[src/rtl/tictactoe_pkg.sv]
// Shared types and constants for the tic-tac-toe board engine.
// Board cells are row-major: cell = 3*row + col.
package tictactoe_pkg;

  localparam int CELLS = 9;

  typedef enum logic [1:0] {
    PLAY  = 2'd0,
    CHECK = 2'd1,
    DONE  = 2'd2
  } state_t;

  typedef enum logic [1:0] {
    W_NONE = 2'b00,
    W_X    = 2'b01,
    W_O    = 2'b10,
    W_DRAW = 2'b11
  } winner_t;

  // Rows 0..2, columns 0..2, main diagonal, anti-diagonal (priority order).
  localparam logic [CELLS-1:0] WIN_LINES [8] = '{
    9'h007, 9'h038, 9'h1C0,
    9'h049, 9'h092, 9'h124,
    9'h111, 9'h054
  };

endpackage

[src/rtl/tictactoe_board_win_detect.sv]
// Combinational three-in-a-row detector for one player's marks.
// Reports the lowest-index matching entry of WIN_LINES.
module win_detect
  import tictactoe_pkg::*;
(
  input  logic [CELLS-1:0] mark,
  output logic             hit,
  output logic [CELLS-1:0] line
);

  always_comb begin
    hit  = 1'b0;
    line = '0;
    // Walk from lowest priority upward so the first line in the table wins.
    for (int i = 7; i >= 0; i--) begin
      if ((mark & WIN_LINES[i]) == WIN_LINES[i]) begin
        hit  = 1'b1;
        line = WIN_LINES[i];
      end
    end
  end

endmodule

[src/rtl/tictactoe_board.sv]
// Board-state engine: validates moves, alternates players and detects
// a win or draw one cycle after each accepted move.
module tictactoe_board
  import tictactoe_pkg::*;
#(
  parameter int POS_W = 4
) (
  input  logic             clk,
  input  logic             rst_n,
  input  logic             clear,
  input  logic             move_valid,
  input  logic [POS_W-1:0] pos,
  output logic             move_ack,
  output logic             move_err,
  output logic [CELLS-1:0] cell_onehot,
  output logic [CELLS-1:0] board_x,
  output logic [CELLS-1:0] board_o,
  output logic             turn,
  output logic [1:0]       winner,
  output logic             game_over,
  output logic [CELLS-1:0] win_line
);

  state_t           state, state_nxt;
  logic             ack_nxt, err_nxt, turn_nxt, over_nxt;
  logic [CELLS-1:0] onehot_nxt, bx_nxt, bo_nxt, line_nxt;
  winner_t          winner_q, winner_nxt;

  logic [CELLS-1:0] pos_dec;
  logic             pos_ok, occupied;
  logic [CELLS-1:0] mover_mark, hit_line;
  logic             hit;

  assign pos_ok     = (pos < POS_W'(CELLS));
  assign pos_dec    = pos_ok ? (CELLS'(1) << pos) : '0;
  assign occupied   = |(pos_dec & (board_x | board_o));
  assign mover_mark = turn ? board_o : board_x;
  assign winner     = winner_q;

  win_detect u_win_detect (
    .mark (mover_mark),
    .hit  (hit),
    .line (hit_line)
  );

  always_comb begin
    state_nxt  = state;
    ack_nxt    = 1'b0;
    err_nxt    = 1'b0;
    onehot_nxt = cell_onehot;
    bx_nxt     = board_x;
    bo_nxt     = board_o;
    turn_nxt   = turn;
    winner_nxt = winner_q;
    over_nxt   = game_over;
    line_nxt   = win_line;
    if (clear) begin
      state_nxt  = PLAY;
      onehot_nxt = '0;
      bx_nxt     = '0;
      bo_nxt     = '0;
      turn_nxt   = 1'b0;
      winner_nxt = W_NONE;
      over_nxt   = 1'b0;
      line_nxt   = '0;
    end else begin
      unique case (state)
        PLAY: begin
          if (move_valid) begin
            if (pos_ok && !occupied) begin
              if (turn) bo_nxt = board_o | pos_dec;
              else      bx_nxt = board_x | pos_dec;
              onehot_nxt = pos_dec;
              ack_nxt    = 1'b1;
              state_nxt  = CHECK;
            end else begin
              err_nxt = 1'b1;
            end
          end
        end
        // Only the player who just moved can have completed a line.
        CHECK: begin
          if (hit) begin
            winner_nxt = turn ? W_O : W_X;
            line_nxt   = hit_line;
            over_nxt   = 1'b1;
            state_nxt  = DONE;
          end else if (&(board_x | board_o)) begin
            winner_nxt = W_DRAW;
            line_nxt   = '0;
            over_nxt   = 1'b1;
            state_nxt  = DONE;
          end else begin
            turn_nxt  = ~turn;
            state_nxt = PLAY;
          end
        end
        DONE: begin
          err_nxt = move_valid;
        end
        default: state_nxt = PLAY;
      endcase
    end
  end

  always_ff @(posedge clk or negedge rst_n) begin
    if (!rst_n) begin
      state       <= PLAY;
      move_ack    <= 1'b0;
      move_err    <= 1'b0;
      cell_onehot <= '0;
      board_x     <= '0;
      board_o     <= '0;
      turn        <= 1'b0;
      winner_q    <= W_NONE;
      game_over   <= 1'b0;
      win_line    <= '0;
    end else begin
      state       <= state_nxt;
      move_ack    <= ack_nxt;
      move_err    <= err_nxt;
      cell_onehot <= onehot_nxt;
      board_x     <= bx_nxt;
      board_o     <= bo_nxt;
      turn        <= turn_nxt;
      winner_q    <= winner_nxt;
      game_over   <= over_nxt;
      win_line    <= line_nxt;
    end
  end

endmodule

[config.mk]
export PLATFORM = asap7
export DESIGN_NAME = tictactoe_board
export DESIGN_NICKNAME = d
export VERILOG_FILES = /design/src/rtl/tictactoe_pkg.sv /design/src/rtl/tictactoe_board_win_detect.sv /design/src/rtl/tictactoe_board.sv
export SDC_FILE = /design/constraint.sdc
export NUM_CORES = 1
export LEC_CHECK = 0
export BUFFER_PORTS_ARGS = -buffer_cell BUFx2_ASAP7_75t_R
export CAP_MARGIN = 20
export CORE_MARGIN = 1.5
export CORE_UTILIZATION = 40
export CORNER = BC
export DETAILED_ROUTE_END_ITERATION = 7
export PLACE_DENSITY = 0.69
export SLEW_MARGIN = 20
export SYNTH_ARGS = -nofsm -noshare
export SYNTH_HDL_FRONTEND = slang
export SYNTH_SLANG_ARGS = --single-unit
[constraint.sdc]
# times in ps, capacitances in fF
create_clock -name clk -period 310 [get_ports clk]
set_input_delay 15.5 -clock clk [delete_from_list [all_inputs] [get_ports clk]]
set_output_delay 15.5 -clock clk [all_outputs]
set_load 5 [all_outputs]
==> results of run 1 <==
## worst max-delay path, stage by stage (launching register included)
cell	delay, ps
DFFASRHQNx1	60
NAND2x1	12
AND5x1	21
OR4x1	24
OR4x1	38
OR4x1	50
OA21x2	29
NOR2x2	7
## flip-flops by register name (all words and copies together) (netlist names)
signal       cells
cell_onehot      9
turn             1
move_err         1
move_ack         1
board_x          9
win_line         9
board_o          9
state            2
game_over        1
winner           2
## timing repair
item	4_1_cts	5_1_grt
hold buffers	3	2
endpoints found under the hold margin	5	2
endpoints found under the setup margin	0	0
gates resized for setup	0	0
## how the worst max path moves through the flow
stage               startpoint           to  slack, ps  depth (start not counted)
floorplan                 turn  win_line[3]         80                          8
global placement    board_x[5]   board_o[7]         63                          7
detailed placement  board_x[5]   board_o[4]         61                          7
CTS                 board_x[5]   board_o[4]         55                          7
global route        board_x[5]   board_o[4]         46                          7
finish              board_x[5]   board_o[4]         51                          7
## per-stage QoR
step / util / instances
after global routing: 0.486 / 472
after CTS: 0.485 / 470
final: 0.486 / 472
after floorplan: - / 347
after global placement: 0.473 / 459
after detailed placement: 0.473 / 459
## final cells by class
cell class,count,area [µm²]
fillers,539,52.4
repair buffers,57,4.20
inverters,54,2.38
clock inverters,2,0.408
clock buffers,6,0.598
multi-input cells,191,21.2
flip-flops and latches,44,16.7
tie cells,44,1.92
well taps,74,2.16
## where the power goes
group	switching (µW)	internal, µW	total, µW	leakage [µW]
clock network	77.8	49.8	128	0.000605
logic	43.4	16.7	60.1	0.0198
registers	1.74	119	121	0.00439
total	123	186	308	0.0248
## cell families (layout without fill, tap and decap cells)
kind of cell	Yosys count	count (layout)	synth area share
simple gates	106	106	0.263
xor+xnor	1	1	0.00383
flops	44	44	0.398
other cells	1	44	0.00104
compound gates	84	84	0.240
buf+inv	68	119	0.0943
## cell usage in the layout (no fill, tap or decap)
master | Yosys | layout
AND2x2 | 11 | 11
AND2x4 | 1 | 1
AND4x1 | 5 | 5
AND5x1 | 4 | 4
AO21x1 | 14 | 14
AO21x2 | 1 | 1
AO222x2 | 1 | 1
AO22x1 | 6 | 6
AO31x2 | 4 | 4
AOI211x1 | 2 | 2
AOI21x1 | 6 | 6
AOI22x1 | 1 | 1
BUFx12 | 0 | 1
BUFx2 | 4 | 59
BUFx3 | 3 | 3
CKINVDCx5p33 | 0 | 1
DFFASRHQNx1 | 44 | 44
INVx1 | 53 | 53
INVx2 | 1 | 1
INVx4 | 0 | 1
NAND2x1 | 13 | 13
NOR2x1 | 10 | 10
NOR2x2 | 20 | 20
NOR3x1 | 1 | 1
OA211x2 | 1 | 1
OA21x2 | 31 | 31
OA31x2 | 1 | 1
OAI21x1 | 7 | 7
OAI22x1 | 9 | 9
OR2x2 | 14 | 14
OR3x1 | 12 | 12
OR4x1 | 12 | 12
OR4x2 | 1 | 1
OR5x1 | 2 | 2
TIEHIx1 | 1 | 44
XNOR2x2 | 1 | 1
## cells in the mapped netlist, drive strengths merged
master,number
AND4,5
OA31,1
AO22,6
OA21,31
INV,54
XNOR2,1
AOI211,2
BUF,14
AO222,1
DFFASRHQN,44
NAND2,13
AOI22,1
OAI21,7
OA211,1
OR4,13
OR5,2
AND2,12
AO21,15
OR3,12
OR2,14
AND5,4
AO31,4
NOR2,30
TIEHI,1
AOI21,6
NOR3,1
OAI22,9
## routing by layer
| metal | vias up | GRT usage | share of wire |
|---|---|---|---|
| M2 | 1626 | 0.126 | 0.36 |
| M7 | - | 0 | 0 |
| M3 | 153 | 0.131 | 0.54 |
| M4 | 31 | 0.0178 | 0.075 |
| M6 | 0 | 0 | 0 |
| M1 | 1162 | - | - |
| M5 | 0 | 0.0131 | 0.022 |
==> results.toml, run 1 <==
[layout]
area_growth_pct = 18.3
fin_nets = 405
drive_gt1_frac = 0.384
design_area_um2 = 49.6
num_antenna_cells = 0

[place]
portBuffers = 49
post-place-ws_ps = 61.3
placed_cell_area_um2 = 48.2
place.gp.congestion = 0.544
hpwl_um = 675

[clock_network]
cts_buffers = 5
insertion_delay_ps = 43
clock_path_buffers = 2
cts_tree = "built"
numClockSinks = 44
cts_root_buffer = "BUFx2"
clk_pin_slew_worst_paths_ps = 33
cts_max_level = 2
postCtsSetupRepairBufs = 0

[power]
total_power_uw = 308
p_leak_uw = 0.0248
ir_drop_uv = 2630
power_density_mw_per_mm2 = 6220

[floorplanning]
die_w_um = 13.2
start_util = 0.411
rows = 37
die_h_um = 13.2
core_um2 = 102
dieArea_um2 = 175
io-pin-count = 50

[timing]
hold_violations = 0
fin_skew_ps = 5.06
setup_ws_ps = 51.0
final-setup-viol-count = 0
rsz0062_at_grt = "no"
worstMarginPinSlew_ps = 144
relSlewSlack = 0.549
tns_ps = 0
maxSlewViolCount = 0
fmax_ghz = 3.86
hold_ws_ps = 1.94
fin_crit_ps = 259
fin_crit_sh = 0.835

[routing]
viasPerCell = 6.30
dr.pass1.iters = 3
routed-via-count = 2972
wl_per_cell_um = 1.83
drt_iter0_drc = 98
routed-wl-m3_um = 465
wl_m2_um = 314
wl_m4_um = 65
ant_nets = 0
route.detailed.drc = 0
wl_um = 865

[yosys]
synth_warnings = 1
yosys-top-cells-area = "DFFASRHQNx1 (40%), OA21x2 (7.6%), NOR2x2 (7.0%)"
syn_avg_cell_area_um2 = 0.138
syn_inst = 304
synthesis.area_um2 = 41.9
yosysTopAreaCell = "DFFASRHQNx1"
ys_seq_area_frac = 0.398
synth_top_area_frac = 0.398
synth.distinct_cells = 34
synth_seq_cells = 44

[worst_hold_path]
hold_path_end = "cell_onehot[4]"
hp-class = "in2reg"
hold_start = "pos[0]"
hold_path_depth = 3

[worst_setup_path]
start_kind = "flop"
reg2reg_from = "board_x[5]"
rr_endpoint = "board_o[4]"
critPathKind = "reg2reg"
crit_fanout = 9
critPathRequiredTime_ps = 338
crit_arrival_ps = 287
rrSetupSlack_ps = 51
endpoint_kind = "flop"
ff2ff_path_depth = 7

[run]
drv_cap = 0

[global_route]
grt_pass1_wl_mm = 1.38
overflow = 0
first_global_vias = 2810
grtUsageTotal = 0.0596
grt_max_degree = 45

[status]
status = "finished clean"
Power figures use the tool's default switching activity.
==> run 2, diff against run 1 <==
==> constraint.sdc (replaced) <==
# times in ps, capacitances in fF
create_clock -name clk -period 257 [get_ports clk]
set_input_delay 12.85 -clock clk [delete_from_list [all_inputs] [get_ports clk]]
set_output_delay 12.85 -clock clk [all_outputs]
set_load 5 [all_outputs]
==> run 2 against run 1 <==
Clock skew increased by 0.20 ps. Via count rose by 4.7%. Final cell count increased by 2.5%. Die area did not move. Largest power group is now sequential cells. Utilization up 0.71 points. Design area rose by 1.5%. Critical path depth is the same.
==> results.toml, run 2 (synthesized netlist as in run 1, its figures left out) <==
[layout]
fin_nets = 417
num_antenna_cells = 0
mostFrequentLayoutCells = "BUFx2 (61), INVx1 (53), DFFASRHQNx1 (44), TIEHIx1 (44), OA21x2 (31)"
area_growth_pct = 20.0
mostFrequentLayoutCell = "BUFx2"
drive_gt1_frac = 0.402

[worst_setup_path]
crit_top_cell = "OR4x1"
crit_arrival_ps = 276
critPathMaxStageDelay_ps = 56
endpoint_kind = "flop"
start_kind = "flop"
critPathKind = "reg2reg"
rr_endpoint = "board_o[2]"
critPathRequiredTime_ps = 285
crit_path_end = "board_o[2]"
reg2reg_from = "board_o[3]"
crit_chain = "NAND2x1 -> AND4x1 -> OR4x1 -> OR4x1 -> OR4x1 -> OA21x2 -> NOR2x2"
crit_fanout = 9
rrSetupSlack_ps = 9
crit_path_top_delay_cell = "DFFASRHQNx1"
setup.worst_path.start = "board_o[3]"
ff2ff_path_depth = 7

[timing]
final-setup-viol-count = 0
hold_ws_ps = 1.64
maxSlewViolCount = 0
hold_violations = 0
rsz0062_at_grt = "no"
fin_skew_ps = 5.26
fin_crit_sh = 0.963
fmax_ghz = 4.04
relSlewSlack = 0.516
fin_crit_ps = 248
tns_ps = 0
worstMarginPinSlew_ps = 155
setup_ws_ps = 9.50

[routing]
drt_iter0_drc = 56
wl_um = 874
wl_per_cell_um = 1.81
ant_nets = 0
viasPerCell = 6.43
routed-via-count = 3113
route.detailed.drc = 0
dr.pass1.iters = 2

[place]
portBuffers = 49
hpwl_um = 679
post-place-ws_ps = 18.1
place.gp.congestion = 0.530

[power]
ir_drop_uv = 2790
power_density_mw_per_mm2 = 7180
p_leak_uw = 0.0263

[clock_network]
clk_pin_slew_worst_paths_ps = 33
cts_resized = 0
insertion_delay_ps = 42
cts_tree = "built"
cts_buffers = 5
clock_path_buffers = 2
postCtsSetupRepairBufs = 0
cts_max_level = 2
numClockSinks = 44
cts_root_buffer = "BUFx2"
holdBufCountCts = 7

[global_route]
first_global_vias = 2853
grt_use_m4 = 0.0174
grt_util_m2 = 0.127
grt_pass1_wl_mm = 1.42
grtUsageTotal = 0.0614
grt_util_m3 = 0.139
grt_max_degree = 45
top_usage_layer = "M3"
overflow = 0

[run]
drv_cap = 0

[floorplanning]
rows = 37
core_um2 = 102
die_w_um = 13.2
dieArea_um2 = 175
start_util = 0.411
io-pin-count = 50
die_h_um = 13.2

[status]
status = "finished clean"

[worst_hold_path]
hold_start = "pos[3]"
hp-class = "in2reg"
==> run 2: changes by cell type in the layout (fill, tap and decap cells not counted) <==
| cell | previous run | this run |
|---|---|---|
| INVx4 | 1 | 0 |
| INVx5 | 0 | 1 |
| BUFx8 | 0 | 1 |
| BUFx12 | 1 | 0 |
| CKINVDCx5p33 | 1 | 0 |
| INVx3 | 0 | 1 |
| BUFx2 | 59 | 61 |
| BUFx3 | 3 | 13 |
==> run 2: how the worst min path moves through the flow <==
stage | endpoint | slack [ps] | depth (start not counted)
detailed placement | move_err | 27 | 2
finish | cell_onehot[3] | 2 | 3
floorplan | board_o[0] | -4 | 0
global route | cell_onehot[3] | 0.3 | 3
global placement | move_err | 28 | 2
CTS | cell_onehot[3] | 0.5 | 3
==> run 2: cell type report <==
class,instances,area (µm²)
multi-input combinational,191,21.2
clock inverter,2,0.175
clock buffer,6,0.539
timing repair buffer,69,5.22
sequential,44,16.7
tap,74,2.16
tie,44,1.92
inverter,54,2.38
fill,557,51.7
==> run 2: per-layer routing <==
layer / share of wire / up-vias / routed length [µm]
M5: 0.023 / 0 / 20
M3: 0.54 / 181 / 471
M7: 0 / - / 0
M4: 0.070 / 34 / 61
M6: 0 / 0 / 0
M1: - / 1186 / -
M2: 0.37 / 1712 / 320
==> run 2: power by group <==
group          switching (µW)  total, µW  internal [µW]
Sequential               1.84        145            144
Combinational            53.3       75.0           21.7
Clock                    90.5        141           50.0
Total                     146        361            215
==> run 2: critical path: cells and delay by family (launching register included) <==
| kind | cells | cell delay [ps] |
|---|---|---|
| simple gates | 6 | 145 |
| flops | 1 | 56 |
| compound gates | 1 | 29 |
==> run 2: stage by stage <==
stage	instances	utilization	area (µm²)	total power, µW
floorplan	347	-	43.8	212
global placement	469	0.481	49.1	222
detailed placement	469	0.481	49.1	223
CTS	484	0.493	50.3	366
global route	484	0.493	50.3	377
finish	484	0.493	50.3	361
==> run 3, diff against run 2 <==
--- a/config.mk
+++ b/config.mk
@@ -11,8 +11,10 @@
 export CORE_UTILIZATION = 40
 export CORNER = BC
 export DETAILED_ROUTE_END_ITERATION = 7
-export PLACE_DENSITY = 0.69
+export PLACE_DENSITY = 0.7
 export SLEW_MARGIN = 20
 export SYNTH_ARGS = -nofsm -noshare
 export SYNTH_HDL_FRONTEND = slang
+export SYNTH_HIERARCHICAL = 1
+export SYNTH_MINIMUM_KEEP_SIZE = 0
 export SYNTH_SLANG_ARGS = --single-unit
==> run 3 against run 2 <==
Sequential power hardly changed. Via count fell by 5.4%. Global-route usage grew 0.25 points. Critical path type unchanged.
==> results.toml, run 3 <==
[timing]
hold_ws_ps = 4.15
tns_ps = 0
worstMarginPinSlew_ps = 146
setup_ws_ps = 0.554
fmax_ghz = 3.90
hold_violations = 0
maxSlewViolCount = 0
relSlewSlack = 0.545
final-setup-viol-count = 0
rsz0062_at_grt = "yes"
fin_crit_sh = 0.998
fin_skew_ps = 4.34
fin_crit_ps = 256

[routing]
viasPerCell = 6.57
routed-via-count = 2944
drt_iter0_drc = 70
route.detailed.drc = 0
dr.pass1.iters = 4
wl_um = 852
ant_nets = 0
routed-wl-m3_um = 426
wl_m4_um = 100
wl_per_cell_um = 1.90
wl_m2_um = 307

[run]
drv_cap = 0

[global_route]
grt_util_m2 = 0.141
overflow = 0
top_usage_layer = "M2"
grt_use_m4 = 0.0275
first_global_vias = 2622
grt_pass1_wl_mm = 1.36
grt_util_m3 = 0.131
grtUsageTotal = 0.0639
grt_max_degree = 45

[place]
dp.cells = 432
portBuffers = 49
place.gp.congestion = 0.549
hpwl_um = 651
post-place-ws_ps = 2.22

[worst_setup_path]
rrSetupSlack_ps = 0.6
rr_endpoint = "win_line[4]"
crit_fanout = 7
start_kind = "flop"
reg2reg_from = "turn"
endpoint_kind = "flop"
crit_arrival_ps = 284
critPathKind = "reg2reg"
critPathRequiredTime_ps = 284
ff2ff_path_depth = 9

[yosys]
synth.distinct_cells = 32
synth_warnings = 33
synth.top_cells.by_count = "INVx1 (54), DFFASRHQNx1 (44), AO32x1 (21), AO22x1 (19), OA21x2 (19)"
syn_inst = 270
synth_seq_cells = 44
synthesis.area_um2 = 37.6
ys_seq_area_frac = 0.443
syn_avg_cell_area_um2 = 0.139
async_reset_ff_frac = 1.00
synth_most_common_cell = "INVx1"
synth-main-ff-cell = "DFFASRHQNx1"
yosys-top-cells-area = "DFFASRHQNx1 (44%), AO22x1 (6.6%), AO32x1 (6.5%)"
yosysTopAreaCell = "DFFASRHQNx1"
synth_top_area_frac = 0.443

[power]
power_density_mw_per_mm2 = 7750
ir_drop_uv = 2350
p_leak_uw = 0.0244

[clock_network]
insertion_delay_ps = 41
clock_path_buffers = 2
numClockSinks = 44
cts_root_buffer = "BUFx2"
clk_pin_slew_worst_paths_ps = 29
cts_tree = "built"
cts_buffers = 5
cts_max_level = 2

[worst_hold_path]
hold_path_end = "cell_onehot[4]"
hold_path_depth = 4
hp-class = "in2reg"
hold_start = "clear"

[floorplanning]
die_h_um = 12.7
dieArea_um2 = 161
start_util = 0.412
core_um2 = 91.3
rows = 35
io-pin-count = 50
die_w_um = 12.7

[layout]
mostFrequentLayoutCells = "BUFx2 (58), INVx1 (54), DFFASRHQNx1 (44), TIEHIx1 (44), AO32x1 (21)"
final_cells = 448
num_antenna_cells = 0
drive_gt1_frac = 0.344
area_growth_pct = 23.8
mostFrequentLayoutCell = "BUFx2"
fin_nets = 386

[status]
status = "finished clean"
run 3: changes by cell type after synthesis, sizes merged, moves of 9 or more:
cell	previous run	this run
OR2	14	4
OAI22	9	0
AO22	6	19
OA21	31	19
AO32	0	21
NOR2	30	8
AND3	0	18
run 3: worst max-delay path, cell delays in order, from the launching register on:
cell,delay [ps]
DFFASRHQNx1,55
BUFx6f,22
OA21x2,22
AND3x4,22
OR3x1,20
OR5x1,29
INVx1,8
OA21x2,21
OA21x2,22
AO32x1,19
run 3: cell type report:
class / instances / area, µm²
Tap cell: 70 / 2.04
Timing Repair Buffer: 71 / 5.54
Tie cell: 44 / 1.92
Clock buffer: 7 / 0.671
Multi-Input combinational cell: 158 / 17.4
Fill cell: 510 / 44.7
Inverter: 54 / 2.36
Sequential cell: 44 / 16.7
run 3: kinds of logic after synthesis:
kind of cell	share of synthesized area
AND/OR/NAND/NOR	0.227
AO/OA/AOI/OAI	0.227
buffers and inverters	0.102
other	0.00116
flip-flops	0.443
run 3: repair_timing:
item	4_1_cts	5_1_grt
gates resized for setup	2	3
cloned	2	0
setup endpoints to repair	9	12
pin swaps	2	3
endpoints found under the hold margin	15	0
setup buffers	2	2
hold buffers	3	0
run 3: metrics by stage:
stage	total power, µW	utilization	cell area [µm²]
2_1_floorplan	212	-	39.9
3_5_place_dp	224	0.493	45.1
3_3_place_gp	223	0.493	45.1
5_1_grt	376	0.510	46.6
4_1_cts	362	0.507	46.3
6_report	361	0.510	46.6
run 3: how the worst max path moves through the flow:
stage,cells after the start,endpoint,start,slack (ps)
detailed placement,10,win_line[4],turn,2
finish,9,win_line[4],turn,0.6
global placement,10,win_line[3],turn,6
floorplan,11,win_line[0],turn,-3
CTS,9,win_line[4],turn,0.2
global route,10,win_line[1],turn,-6
run 3: power breakdown:
part / switching (µW) / internal, µW
Combinational: 50.2 / 26.8
Clock: 80.0 / 57.8
Sequential: 1.97 / 144
run 3: layer usage:
layer  share of wire  up-vias
M7                 0        -
M6                 0        0
M5             0.020        0
M4              0.12       34
M3              0.50      186
M2              0.36     1609
M1                 -     1115
